--- config.mk ---
export PLATFORM = asap7
export DESIGN_NAME = apb_to_ahb_bridge
export DESIGN_NICKNAME = d
export VERILOG_FILES = /design/src/rtl/apb_to_ahb_bridge.sv
export SDC_FILE = /design/constraint.sdc
export NUM_CORES = 1
export LEC_CHECK = 0
export ABC_AREA = 0
export ABC_CLOCK_PERIOD_IN_PS = 220
export BUFFER_PORTS_ARGS = -buffer_cell BUFx3_ASAP7_75t_R
export CELL_PAD_IN_SITES_DETAIL_PLACEMENT = 0
export CELL_PAD_IN_SITES_GLOBAL_PLACEMENT = 1
export CORE_MARGIN = 1.5
export CORE_UTILIZATION = 37
export CORNER = BC
export CTS_CLUSTER_DIAMETER = 40
export DETAILED_ROUTE_END_ITERATION = 8
export PLACE_DENSITY = 0.86
export SLEW_MARGIN = 20
export SYNTH_ARGS = -nofsm -noshare
export SYNTH_HDL_FRONTEND = slang
export SYNTH_SLANG_ARGS = --single-unit
--- constraint.sdc ---
# times in ps, capacitances in fF
create_clock -name HCLK -period 220 [get_ports HCLK]
set_input_delay 22 -clock HCLK [delete_from_list [all_inputs] [get_ports HCLK]]
set_output_delay 22 -clock HCLK [all_outputs]
set_load 0.5 [all_outputs]
--- src/rtl/apb_to_ahb_bridge.sv ---
// APB4 responder issuing one non-pipelined AHB-Lite SINGLE per APB transfer.
// Optional APB2AHB_PSTRB_EN: write strobes select HSIZE and HADDR[1:0].
module apb_to_ahb_bridge #(
   parameter int unsigned PADDR_WIDTH = 16,
   parameter logic [31:0] HADDR_BASE  = 32'h2000_0000
) (
   input  logic                   HCLK,
   input  logic                   HRESETn,
   input  logic                   PSEL,
   input  logic                   PENABLE,
   input  logic [PADDR_WIDTH-1:0] PADDR,
   input  logic                   PWRITE,
   input  logic [31:0]            PWDATA,
   input  logic [3:0]             PSTRB,
   input  logic [2:0]             PPROT,
   output logic                   PREADY,
   output logic [31:0]            PRDATA,
   output logic                   PSLVERR,
   output logic [31:0]            HADDR,
   output logic [1:0]             HTRANS,
   output logic [2:0]             HSIZE,
   output logic [2:0]             HBURST,
   output logic                   HWRITE,
   output logic [3:0]             HPROT,
   output logic                   HNONSEC,
   output logic                   HMASTLOCK,
   output logic [31:0]            HWDATA,
   input  logic [31:0]            HRDATA,
   input  logic                   HREADY,
   input  logic                   HRESP
);

   typedef enum logic [1:0] {
      S_IDLE,
      S_ADDR,
      S_DATA,
      S_RESP
   } state_t;

   state_t state_q, state_d;

   logic        setup;
   logic        dec_ok;
   logic [2:0]  dec_size;
   logic [1:0]  dec_lo;
   logic [31:0] addr_full;
   logic        load;
   logic        cap_rsp;
   logic        drop_q;

   logic [31:0] haddr_q;
   logic        hwrite_q;
   logic [2:0]  hsize_q;
   logic [3:0]  hprot_q;
   logic        hnonsec_q;
   logic [31:0] hwdata_q;
   logic [31:0] prdata_q;
   logic        pslverr_q;

   assign setup     = PSEL & ~PENABLE;
   assign addr_full = HADDR_BASE | 32'(PADDR);

`ifdef APB2AHB_PSTRB_EN
   always_comb begin
      dec_ok   = 1'b1;
      dec_size = 3'b010;
      dec_lo   = 2'b00;
      if (PWRITE) begin
         case (PSTRB)
            4'b0001: begin dec_size = 3'b000; dec_lo = 2'd0; end
            4'b0010: begin dec_size = 3'b000; dec_lo = 2'd1; end
            4'b0100: begin dec_size = 3'b000; dec_lo = 2'd2; end
            4'b1000: begin dec_size = 3'b000; dec_lo = 2'd3; end
            4'b0011: begin dec_size = 3'b001; dec_lo = 2'd0; end
            4'b1100: begin dec_size = 3'b001; dec_lo = 2'd2; end
            4'b1111: begin dec_size = 3'b010; dec_lo = 2'd0; end
            default: dec_ok = 1'b0;
         endcase
      end
   end
`else
   logic unused_strb;

   assign unused_strb = ^PSTRB;
   assign dec_ok      = 1'b1;
   assign dec_size    = 3'b010;
   assign dec_lo      = 2'b00;
`endif

   always_ff @(posedge HCLK or negedge HRESETn) begin
      if (!HRESETn) begin
         state_q <= S_IDLE;
      end else begin
         state_q <= state_d;
      end
   end

   // A dropped PSEL still lets the AHB side finish, but skips RESP
   always_comb begin
      state_d = state_q;
      load    = 1'b0;
      cap_rsp = 1'b0;
      unique case (state_q)
         S_IDLE: begin
            if (setup) begin
               load    = 1'b1;
               state_d = dec_ok ? S_ADDR : S_RESP;
            end
         end
         S_ADDR: begin
            if (HREADY) state_d = S_DATA;
         end
         S_DATA: begin
            if (HREADY) begin
               if (drop_q || !PSEL) begin
                  state_d = S_IDLE;
               end else begin
                  state_d = S_RESP;
                  cap_rsp = 1'b1;
               end
            end
         end
         S_RESP: state_d = S_IDLE;
         default: state_d = S_IDLE;
      endcase
   end

   always_ff @(posedge HCLK or negedge HRESETn) begin
      if (!HRESETn) begin
         haddr_q   <= '0;
         hwrite_q  <= 1'b0;
         hsize_q   <= 3'b010;
         hprot_q   <= 4'b0011;
         hnonsec_q <= 1'b1;
         hwdata_q  <= '0;
         prdata_q  <= '0;
         pslverr_q <= 1'b0;
         drop_q    <= 1'b0;
      end else begin
         if (load) begin
            haddr_q   <= {addr_full[31:2], dec_lo};
            hwrite_q  <= PWRITE;
            hsize_q   <= dec_size;
            hprot_q   <= {2'b00, PPROT[0], ~PPROT[2]};
            hnonsec_q <= PPROT[1];
            hwdata_q  <= PWDATA;
            drop_q    <= 1'b0;
            if (!dec_ok) begin
               prdata_q  <= '0;
               pslverr_q <= 1'b1;
            end
         end
         if ((state_q == S_ADDR || state_q == S_DATA) && !PSEL) begin
            drop_q <= 1'b1;
         end
         if (cap_rsp) begin
            prdata_q  <= hwrite_q ? 32'h0 : HRDATA;
            pslverr_q <= HRESP;
         end
      end
   end

   assign HTRANS    = (state_q == S_ADDR) ? 2'b10 : 2'b00;
   assign HADDR     = haddr_q;
   assign HWRITE    = hwrite_q;
   assign HSIZE     = hsize_q;
   assign HPROT     = hprot_q;
   assign HNONSEC   = hnonsec_q;
   assign HWDATA    = hwdata_q;
   assign HBURST    = 3'b000;
   assign HMASTLOCK = 1'b0;

   assign PREADY  = (state_q == S_RESP);
   assign PRDATA  = prdata_q;
   assign PSLVERR = pslverr_q;

endmodule

==> impl_metrics.json, run 1 <==
{
  "gr-usage-all-layers_pct": 8.03,
  "fin_crit_sh_pct": 88.2,
  "path_cells": "AND4x2 -> NAND2x2 -> AO21x2",
  "post-cts-setup-buffer-count": 0,
  "tightestPinTransition_ps": 94.2,
  "grt_overflow": 0,
  "status": "finished clean",
  "post-route-util_pct": 55.7,
  "synth-async-reset-ratio_pct": 100,
  "synth_compound_area_share_pct": 15.1,
  "final_nets": 852,
  "rows": 46,
  "layout_setup_ws_ps": 25.9,
  "p_comb_share_pct": 47.7,
  "sw_frac_of_total_pct": 31.9,
  "max_cap_viol_count": 0,
  "finalSetupViolCount": 0,
  "antennaDiodeCount": 0,
  "start_kind": "flip-flop",
  "cpPeakStageDelay_ps": 57,
  "clockBufferDepth": 2,
  "synthAdderAreaFrac_pct": 0,
  "yosys.area_share.simple_pct": 15.6,
  "ir_drop_mv": 6.80,
  "p_switching_uw": 865,
  "clock_skew_ps": 2.61,
  "clk_latency_ps": 47,
  "crit_family": "simple AND/OR/NAND/NOR gates",
  "drcViolationCount": 0,
  "drtAntennaViolNets": 0,
  "core-area_um2": 158,
  "cp_max_fo": 33,
  "r2r_start": "state_q[0]$_DFFE_PN0P_",
  "fillCellCount": 792,
  "die_h_um": 15.8,
  "synthXorXnorAreaFrac_pct": 0,
  "pwr_density_cell_nw_per_um2": 30800,
  "synth_comb_area_leader": "simple AND/OR/NAND/NOR gates",
  "gp_congestion": 0.570,
  "cts_resized": 0,
  "holdWs_ps": 2.81,
  "p_leak_uw": 0.0423,
  "via_count": 5256,
  "synth-seq-cells": 87,
  "cp_num_buf_inv": 0,
  "worst_slew_margin_rel_pct": 70.6,
  "p_clk_share_pct": 15.8,
  "io_pins": 207,
  "drt_wl_total_mm": 1.67,
  "clock-sinks": 87,
  "synth_top_flop_cell": "DFFASRHQNx1",
  "hold_viol_final": 0,
  "rsz0062_at_grt": "no",
  "worstSetupPathType": "reg -> reg",
  "netlist_instances": 421,
  "synthToLayoutAreaGrowth_pct": 45.9,
  "grt_pass1_wl_mm": 2.55,
  "min_path_type": "in -> async",
  "io_buffer_count": 173,
  "setup_tns_ps": 0,
  "htreeDepth": 3,
  "slew_viol_final": 0,
  "dp_slack_ps": 31.9,
  "startpoint": "state_q[0]$_DFFE_PN0P_",
  "synth.avg_cell_area_um2": 0.144,
  "period_minus_slack_ps": 194,
  "first_pass_iters": 4,
  "routedWlPerCell_um": 1.96,
  "ys_warn_count": 1,
  "cts_tree": "built",
  "yosysSeqAreaShare_pct": 54.5,
  "viasPerCell": 6.15,
  "cts_buffers": 9,
  "crit_required_ps": 264,
  "start_util_pct": 38.2,
  "root_buffer": "BUFx4",
  "die-area_um2": 249,
  "first_global_vias": 4932,
  "synth_cell_types": 22,
  "p_int_uw": 1850,
  "clk_transition_reported_paths_ps": 19,
  "fmaxAchievable_mhz": 5150,
  "endpoint_kind": "flip-flop",
  "dp_hpwl_mm": 1.20,
  "die_w_um": 15.8,
  "grt_max_degree": 56,
  "critPathArrivalTime_ps": 238,
  "slowest_stage": "DFFASRHQNx1",
  "drive_gt1_share_pct": 49.3,
  "netlist_area_um2": 60.5,
  "drt-initial-drc-count": 193,
  "power_frac_seq_pct": 36.5
}
-- metal layers --
layer	global-route usage (%)	routed length, um
M7	0	0
M2	17.6	597
M5	3.31	108
M3	14.9	738
M4	3.99	228
M6	0	0
-- layout by cell type, fill, tap and decap left out --
master       synthesis  final
INVx1               87     87
NAND2x2              1      1
AND4x2               1      1
TIEHIx1              1     88
AO21x2              77     77
AND4x1              82     82
INVx3                0      1
OA211x2              1      1
BUFx3                6    179
INVx2                2      2
BUFx2               48     89
BUFx8                0      2
NOR2x1               1      1
AOI21x1              2      2
OR4x2                1      1
BUFx4                0      9
AO21x1               8      8
BUFx6f               6      6
AO32x1               1      1
BUFx12               0      3
AND2x2               3      3
OA21x2               1      1
AND3x1               2      2
NAND2x1              2      2
TIELOx1              1     26
DFFASRHQNx1         87     87
-- logic make-up after synthesis --
| family | after synthesis |
|---|---|
| compound gates | 90 |
| buf+inv | 149 |
| flops | 87 |
| other cells | 2 |
| simple gates | 93 |
-- area by class of cell --
class / instances / area, um2 / share of cell area, %
flip-flops and latches: 87 / 33.0 / 37.4
repair buffers: 274 / 23.0 / 26.1
multi-input cells: 183 / 18.6 / 21.1
tie cells: 114 / 4.99 / 5.65
inverters: 89 / 3.92 / 4.45
well taps: 92 / 2.68 / 3.04
clock buffers: 14 / 1.97 / 2.23
clock inverters: 1 / 0.0729 / 0.0826
-- through the flow --
stage	instances	power, uW	cell area (um2)
floorplan	533	1770	65.4
global placement	750	2250	79.7
detailed placement	750	2270	79.7
CTS	854	2730	88.2
global route	854	2810	88.2
finish	854	2710	88.2
-- state kept, by name, indices dropped and copies added, names as in the netlist --
name	count
HADDR	15
HNONSEC	1
HPROT	2
HWDATA	32
HWRITE	1
PRDATA	32
PSLVERR	1
drop_q	1
state_q	2
-- worst min-delay path, delay by kind of cell --
kind	cells	cell delay (ps)
buffers and inverters	4	50
-- Yosys cell counts (2+ instances only) --
cell type / n / area [um2]
DFFASRHQNx1: 87 / 33.0
AO21x2: 77 / 7.86
AND3x1: 2 / 0.175
INVx2: 2 / 0.117
AOI21x1: 2 / 0.233
BUFx6f: 6 / 0.875
INVx1: 87 / 3.81
BUFx3: 6 / 0.525
AND2x2: 3 / 0.262
AO21x1: 8 / 0.700
AND4x1: 82 / 8.37
NAND2x1: 2 / 0.175
BUFx2: 48 / 3.50
-- final timing paths --
check | to | slack (ps) | cells past startpoint
max | PRDATA[29]$_DFFE_PN0P_ | 26 | 3
min | HPROT[0]$_DFFE_PN1P_ | 3 | 4
max reg2reg | PRDATA[29]$_DFFE_PN0P_ | 26 | 3
min reg2reg | HADDR[29]$_DFFE_PN0P_ | 38 | 1
max in group asynchronous | HWDATA[21]$_DFFE_PN0P_ | 156 | 5
min in group HCLK | HWDATA[10]$_DFFE_PN0P_ | 5 | 4
-- repair_timing --
item                       in CTS  in global routing
setup endpoints to repair       0                  0
hold buffers                   89                  0
hold endpoints to repair      113                  0
-- power groups by stage --
stage,sequential (uW),clock (uW),combinational (uW)
CTS,992,434,1300
detailed placement,1010,0,1260
finish,990,429,1290
global placement,1010,0,1250
floorplan,994,0,776
global route,1000,453,1360
No activity file was read; power rests on OpenSTA's default activity.
==> run 2, diff against run 1 <==
HOLD_SLACK_MARGIN = 6.0   (was unset)
==> impl_metrics.json, run 2 (same netlist as run 1, synthesis figures left out) <==
{
  "status": "finished clean",
  "final_cell_mix": "BUFx3, BUFx2, TIEHIx1, DFFASRHQNx1, INVx1",
  "gr-usage-all-layers_pct": 8.45,
  "cpPeakStageDelay_ps": 57,
  "routedWlPerCell_um": 1.95,
  "drt_wl_total_mm": 1.81,
  "multi_input_area_um2": 18.6,
  "core-area_um2": 158,
  "gp_congestion": 0.570,
  "drive_gt1_share_pct": 53.9,
  "wl_m4_um": 254,
  "p_switching_uw": 884,
  "die_w_um": 15.8,
  "p_int_uw": 1870,
  "min_path_type": "in -> reg",
  "finalSetupViolCount": 0,
  "slew_viol_final": 0,
  "die-area_um2": 249,
  "cp_max_fo": 33,
  "rsz0062_at_grt": "no",
  "endpoint_kind": "flip-flop",
  "grt_pass1_wl_mm": 2.68,
  "period_minus_slack_ps": 194,
  "power_frac_seq_pct": 35.9,
  "max_cap_viol_count": 0,
  "clock_skew_ps": 2.72,
  "rows": 46,
  "seqCellArea_um2": 33.0,
  "final_common_cell": "BUFx3",
  "grt_max_degree": 56,
  "worstSetupPathType": "reg -> reg",
  "critPathArrivalTime_ps": 238,
  "grt_overflow": 0,
  "fillCellCount": 755,
  "p_total_uw": 2760,
  "wl_m3_um": 811,
  "first_pass_iters": 4,
  "via_count": 5670,
  "clockBufferDepth": 2,
  "drt-initial-drc-count": 198,
  "drtAntennaViolNets": 0,
  "holdWs_ps": 8.78,
  "start_util_pct": 38.2,
  "post-route-util_pct": 59.2,
  "setup_tns_ps": 0,
  "die_h_um": 15.8,
  "fin_crit_sh_pct": 88.4,
  "clk_latency_ps": 48,
  "p_comb_share_pct": 48.5,
  "clock-sinks": 87,
  "first_global_vias": 5216,
  "crit_family": "simple AND/OR/NAND/NOR gates",
  "wl_m2_um": 628,
  "viasPerCell": 6.10,
  "cts_buffers": 9,
  "fmaxAchievable_mhz": 5140,
  "pwr_density_cell_nw_per_um2": 29400,
  "antennaDiodeCount": 0,
  "crit_required_ps": 263,
  "io_pins": 207,
  "cts_resized": 0,
  "slowest_stage": "DFFASRHQNx1",
  "clk_transition_reported_paths_ps": 20,
  "p_clk_share_pct": 15.6,
  "cp_num_buf_inv": 0,
  "start_kind": "flip-flop",
  "dp_hpwl_mm": 1.20,
  "tightestPinTransition_ps": 92.5,
  "cts_tree": "built",
  "sw_frac_of_total_pct": 32.0,
  "worst_slew_margin_rel_pct": 71.1,
  "p_leak_uw": 0.0456,
  "path_cells": "AND4x2 -> NAND2x2 -> AO21x2",
  "hold_viol_final": 0,
  "htreeDepth": 3,
  "final_nets": 927,
  "root_buffer": "BUFx4",
  "ir_drop_mv": 6.88,
  "drcViolationCount": 0,
  "dp.cells": 750,
  "synthToLayoutAreaGrowth_pct": 54.9,
  "io_buffer_count": 173,
  "final_cells": 929
}
==> run 2: cell count changes in the layout (fill, tap and decap cells not counted) <==
cell   delta
BUFx2    +75
==> run 2: metrics by stage <==
stage / area [um2] / setup WS (ps)
4_1_cts: 92.1 / 27.6
2_1_floorplan: 65.4 / 60.0
3_5_place_dp: 79.7 / 31.9
3_3_place_gp: 79.7 / 35.5
6_report: 93.7 / 25.5
5_1_grt: 93.7 / 17.4
==> run 2: final cells by class <==
class / instances / area share [%]
flip-flops and latches: 87 / 35.2
repair buffers: 349 / 30.4
multi-input cells: 183 / 19.8
tie cells: 114 / 5.32
inverters: 89 / 4.19
well taps: 92 / 2.86
clock buffers: 14 / 2.10
clock inverters: 1 / 0.0778
==> run 2: path summary, 6_finish.rpt <==
path,slack (ps),start,cells after the start,to
worst max register to register,26,state_q[0]$_DFFE_PN0P_,3,PRDATA[12]$_DFFE_PN0P_
worst min register to register,39,HADDR[29]$_DFFE_PN0P_,1,HADDR[29]$_DFFE_PN0P_
min in group asynchronous,18,HRESETn,5,HNONSEC$_DFFE_PN1P_
worst max-delay path,26,state_q[0]$_DFFE_PN0P_,3,PRDATA[12]$_DFFE_PN0P_
worst min-delay path,9,HRDATA[24],4,PRDATA[24]$_DFFE_PN0P_
max in group asynchronous,144,HRESETn,5,HPROT[0]$_DFFE_PN1P_
==> run 2: layer usage <==
metal / GRT usage (%) / share of wire [%] / vias to the layer above
M7: 0 / 0 / -
M6: 0 / 0 / 0
M5: 3.61 / 6.3 / 0
M4: 4.18 / 14 / 119
M3: 15.9 / 45 / 495
M2: 18.1 / 35 / 2969
M1: - / - / 2087
==> run 2: worst min-delay path, cell delays in order <==
cell and delay (ps):
BUFx2 11, BUFx3 11, AND4x1 11, AO21x2 14
==> run 2: repair_timing <==
| item | in CTS | in global routing |
|---|---|---|
| setup buffers | 0 | 0 |
| hold buffers | 142 | 22 |
| endpoints found under the hold margin | 113 | 22 |
==> run 2: power groups by stage <==
stage	clock [uW]	sequential, uW	combinational [uW]
after detailed placement	0	1010	1260
after floorplan	0	994	776
after global placement	0	1010	1250
after CTS	434	992	1330
final	430	991	1340
after global routing	453	1000	1400
==> run 3, diff against run 2 <==
--- a/config.mk
+++ b/config.mk
@@ -16,5 +16,4 @@
 export CTS_CLUSTER_DIAMETER = 40
 export DETAILED_ROUTE_END_ITERATION = 8
-export HOLD_SLACK_MARGIN = 6.0
 export PLACE_DENSITY = 0.86
 export SLEW_MARGIN = 20
==> constraint.sdc (replaced) <==
# times in ps, capacitances in fF
create_clock -name HCLK -period 220 [get_ports HCLK]
set_input_delay 44 -clock HCLK [delete_from_list [all_inputs] [get_ports HCLK]]
set_output_delay 44 -clock HCLK [all_outputs]
set_load 0.5 [all_outputs]
==> impl_metrics.json, run 3 (same netlist as run 1, synthesis figures left out) <==
{
  "status": "finished clean",
  "tightestPinTransition_ps": 165,
  "drive_gt1_share_pct": 42.8,
  "cp_max_fo": 51,
  "min_path_type": "in -> async",
  "grt_max_degree": 52,
  "setup_tns_ps": 0,
  "pwr_density_cell_nw_per_um2": 32300,
  "period_minus_slack_ps": 211,
  "clockBufferDepth": 2,
  "viasPerCell": 6.38,
  "startpoint": "state_q[1]$_DFFE_PN0P_",
  "drcViolationCount": 0,
  "finalSetupViolCount": 0,
  "layout_setup_ws_ps": 9.49,
  "start_kind": "flip-flop",
  "critPathArrivalTime_ps": 253,
  "stdcell_area_um2": 81.6,
  "rsz0062_at_grt": "no",
  "drt-initial-drc-count": 113,
  "r2r_start": "state_q[1]$_DFFE_PN0P_",
  "final_nets": 764,
  "sw_frac_of_total_pct": 32.4,
  "dp_hpwl_mm": 1.20,
  "die_h_um": 15.8,
  "antennaDiodeCount": 0,
  "io_pins": 207,
  "slew_viol_final": 0,
  "grt_overflow": 0,
  "reg2reg_depth": 4,
  "post-cts-setup-buffer-count": 0,
  "cts_buffers": 9,
  "cpPeakStageDelay_ps": 56,
  "p_clk_share_pct": 14.5,
  "busiest_layer": "M2",
  "crit_required_ps": 263,
  "grt.m2_usage_pct": 16.6,
  "reg2reg_to": "HWDATA[17]$_DFFE_PN0P_",
  "cp-endpoint": "HWDATA[17]$_DFFE_PN0P_",
  "slowest_stage": "DFFASRHQNx1",
  "p_int_uw": 1780,
  "start_util_pct": 38.2,
  "m3_usage_pct": 13.6,
  "fin_crit_sh_pct": 95.7,
  "ff2ff_setup_slack_ps": 9,
  "path_cells": "INVx2 -> OR4x2 -> BUFx6f -> AO21x2",
  "rows": 46,
  "dp_slack_ps": 34.0,
  "p_switching_uw": 855,
  "endpoint_kind": "flip-flop",
  "clock_skew_ps": 2.47,
  "root_buffer": "BUFx4",
  "grtUsagem4_pct": 4.29,
  "post-route-util_pct": 51.5,
  "ir_drop_mv": 7.26,
  "drt_wl_total_mm": 1.60,
  "power_frac_seq_pct": 37.6,
  "worst_slew_margin_rel_pct": 48.6,
  "clk_transition_reported_paths_ps": 18,
  "cts_tree": "built",
  "die_w_um": 15.8,
  "htreeDepth": 3,
  "cts_resized": 0,
  "first_pass_iters": 2,
  "final_cells": 767,
  "die-area_um2": 249,
  "hold_viol_final": 0,
  "p_leak_uw": 0.0381,
  "gr-usage-all-layers_pct": 7.66,
  "io_buffer_count": 173,
  "final_common_cell": "BUFx3",
  "clk_latency_ps": 47,
  "place_area_um2": 79.8,
  "clock-sinks": 87,
  "drtAntennaViolNets": 0,
  "dp.cells": 751,
  "first_global_vias": 4538,
  "max_cap_viol_count": 0,
  "wl_m2_um": 590,
  "cts_hold_buffers": 0,
  "final_cell_mix": "BUFx3, TIEHIx1, DFFASRHQNx1, INVx1, AND4x1",
  "synthToLayoutAreaGrowth_pct": 34.9,
  "gp_congestion": 0.540,
  "routedWlPerCell_um": 2.09,
  "core-area_um2": 158,
  "p_comb_share_pct": 48.0,
  "grt_pass1_wl_mm": 2.43,
  "worstSetupPathType": "reg -> reg",
  "via_count": 4893,
  "wl_m4_um": 218,
  "fmaxAchievable_mhz": 4750,
  "wl_m3_um": 684
}
-- run 3: worst max-delay path, delay by kind of cell, from the launching register on --
kind / cells / cell delay [ps]
buffers and inverters: 2 / 45
AO/OA/AOI/OAI: 1 / 34
AND/OR/NAND/NOR: 1 / 36
flip-flops: 1 / 56
-- run 3: how the worst min path moves through the flow --
stage                              to  slack [ps]                  start
2_1_floorplan     HNONSEC$_DFFE_PN1P_          18                HRESETn
3_3_place_gp    HADDR[29]$_DFFE_PN0P_          37  HADDR[29]$_DFFE_PN0P_
3_5_place_dp    HADDR[29]$_DFFE_PN0P_          38  HADDR[29]$_DFFE_PN0P_
4_1_cts        state_q[0]$_DFFE_PN0P_           8                 HREADY
5_1_grt         PRDATA[3]$_DFFE_PN0P_           2                HRESETn
6_report        PRDATA[2]$_DFFE_PN0P_           3                HRESETn
-- run 3: area by class of cell --
class / instances / area, um2
tie cells: 114 / 4.99
well taps: 92 / 2.68
clock buffers: 14 / 1.65
clock inverters: 2 / 0.146
inverters: 89 / 3.92
flip-flops and latches: 87 / 33.0
fillers: 850 / 76.7
repair buffers: 186 / 16.6
multi-input cells: 183 / 18.6
-- run 3: power by group through the flow --
stage          combinational (uW)  clock (uW)  sequential [uW]
2_1_floorplan                 776           0              994
4_1_cts                      1270         389              992
6_report                     1260         381              991
5_1_grt                      1330         405             1000
3_3_place_gp                 1260           0             1010
3_5_place_dp                 1270           0             1010
-- run 3: through the flow --
stage / hold slack (ps) / total power (uW)
finish: 3.40 / 2640
global route: 2.38 / 2740
CTS: 7.67 / 2660
detailed placement: 37.9 / 2280
global placement: 37.4 / 2260
floorplan: 18.2 / 1770
-- run 3: routing by layer --
metal / share of wire [%] / vias to the layer above
M7: 0 / -
M6: 0 / 0
M5: 6.9 / 0
M4: 14 / 112
M3: 43 / 391
M2: 37 / 2628
M1: - / 1762
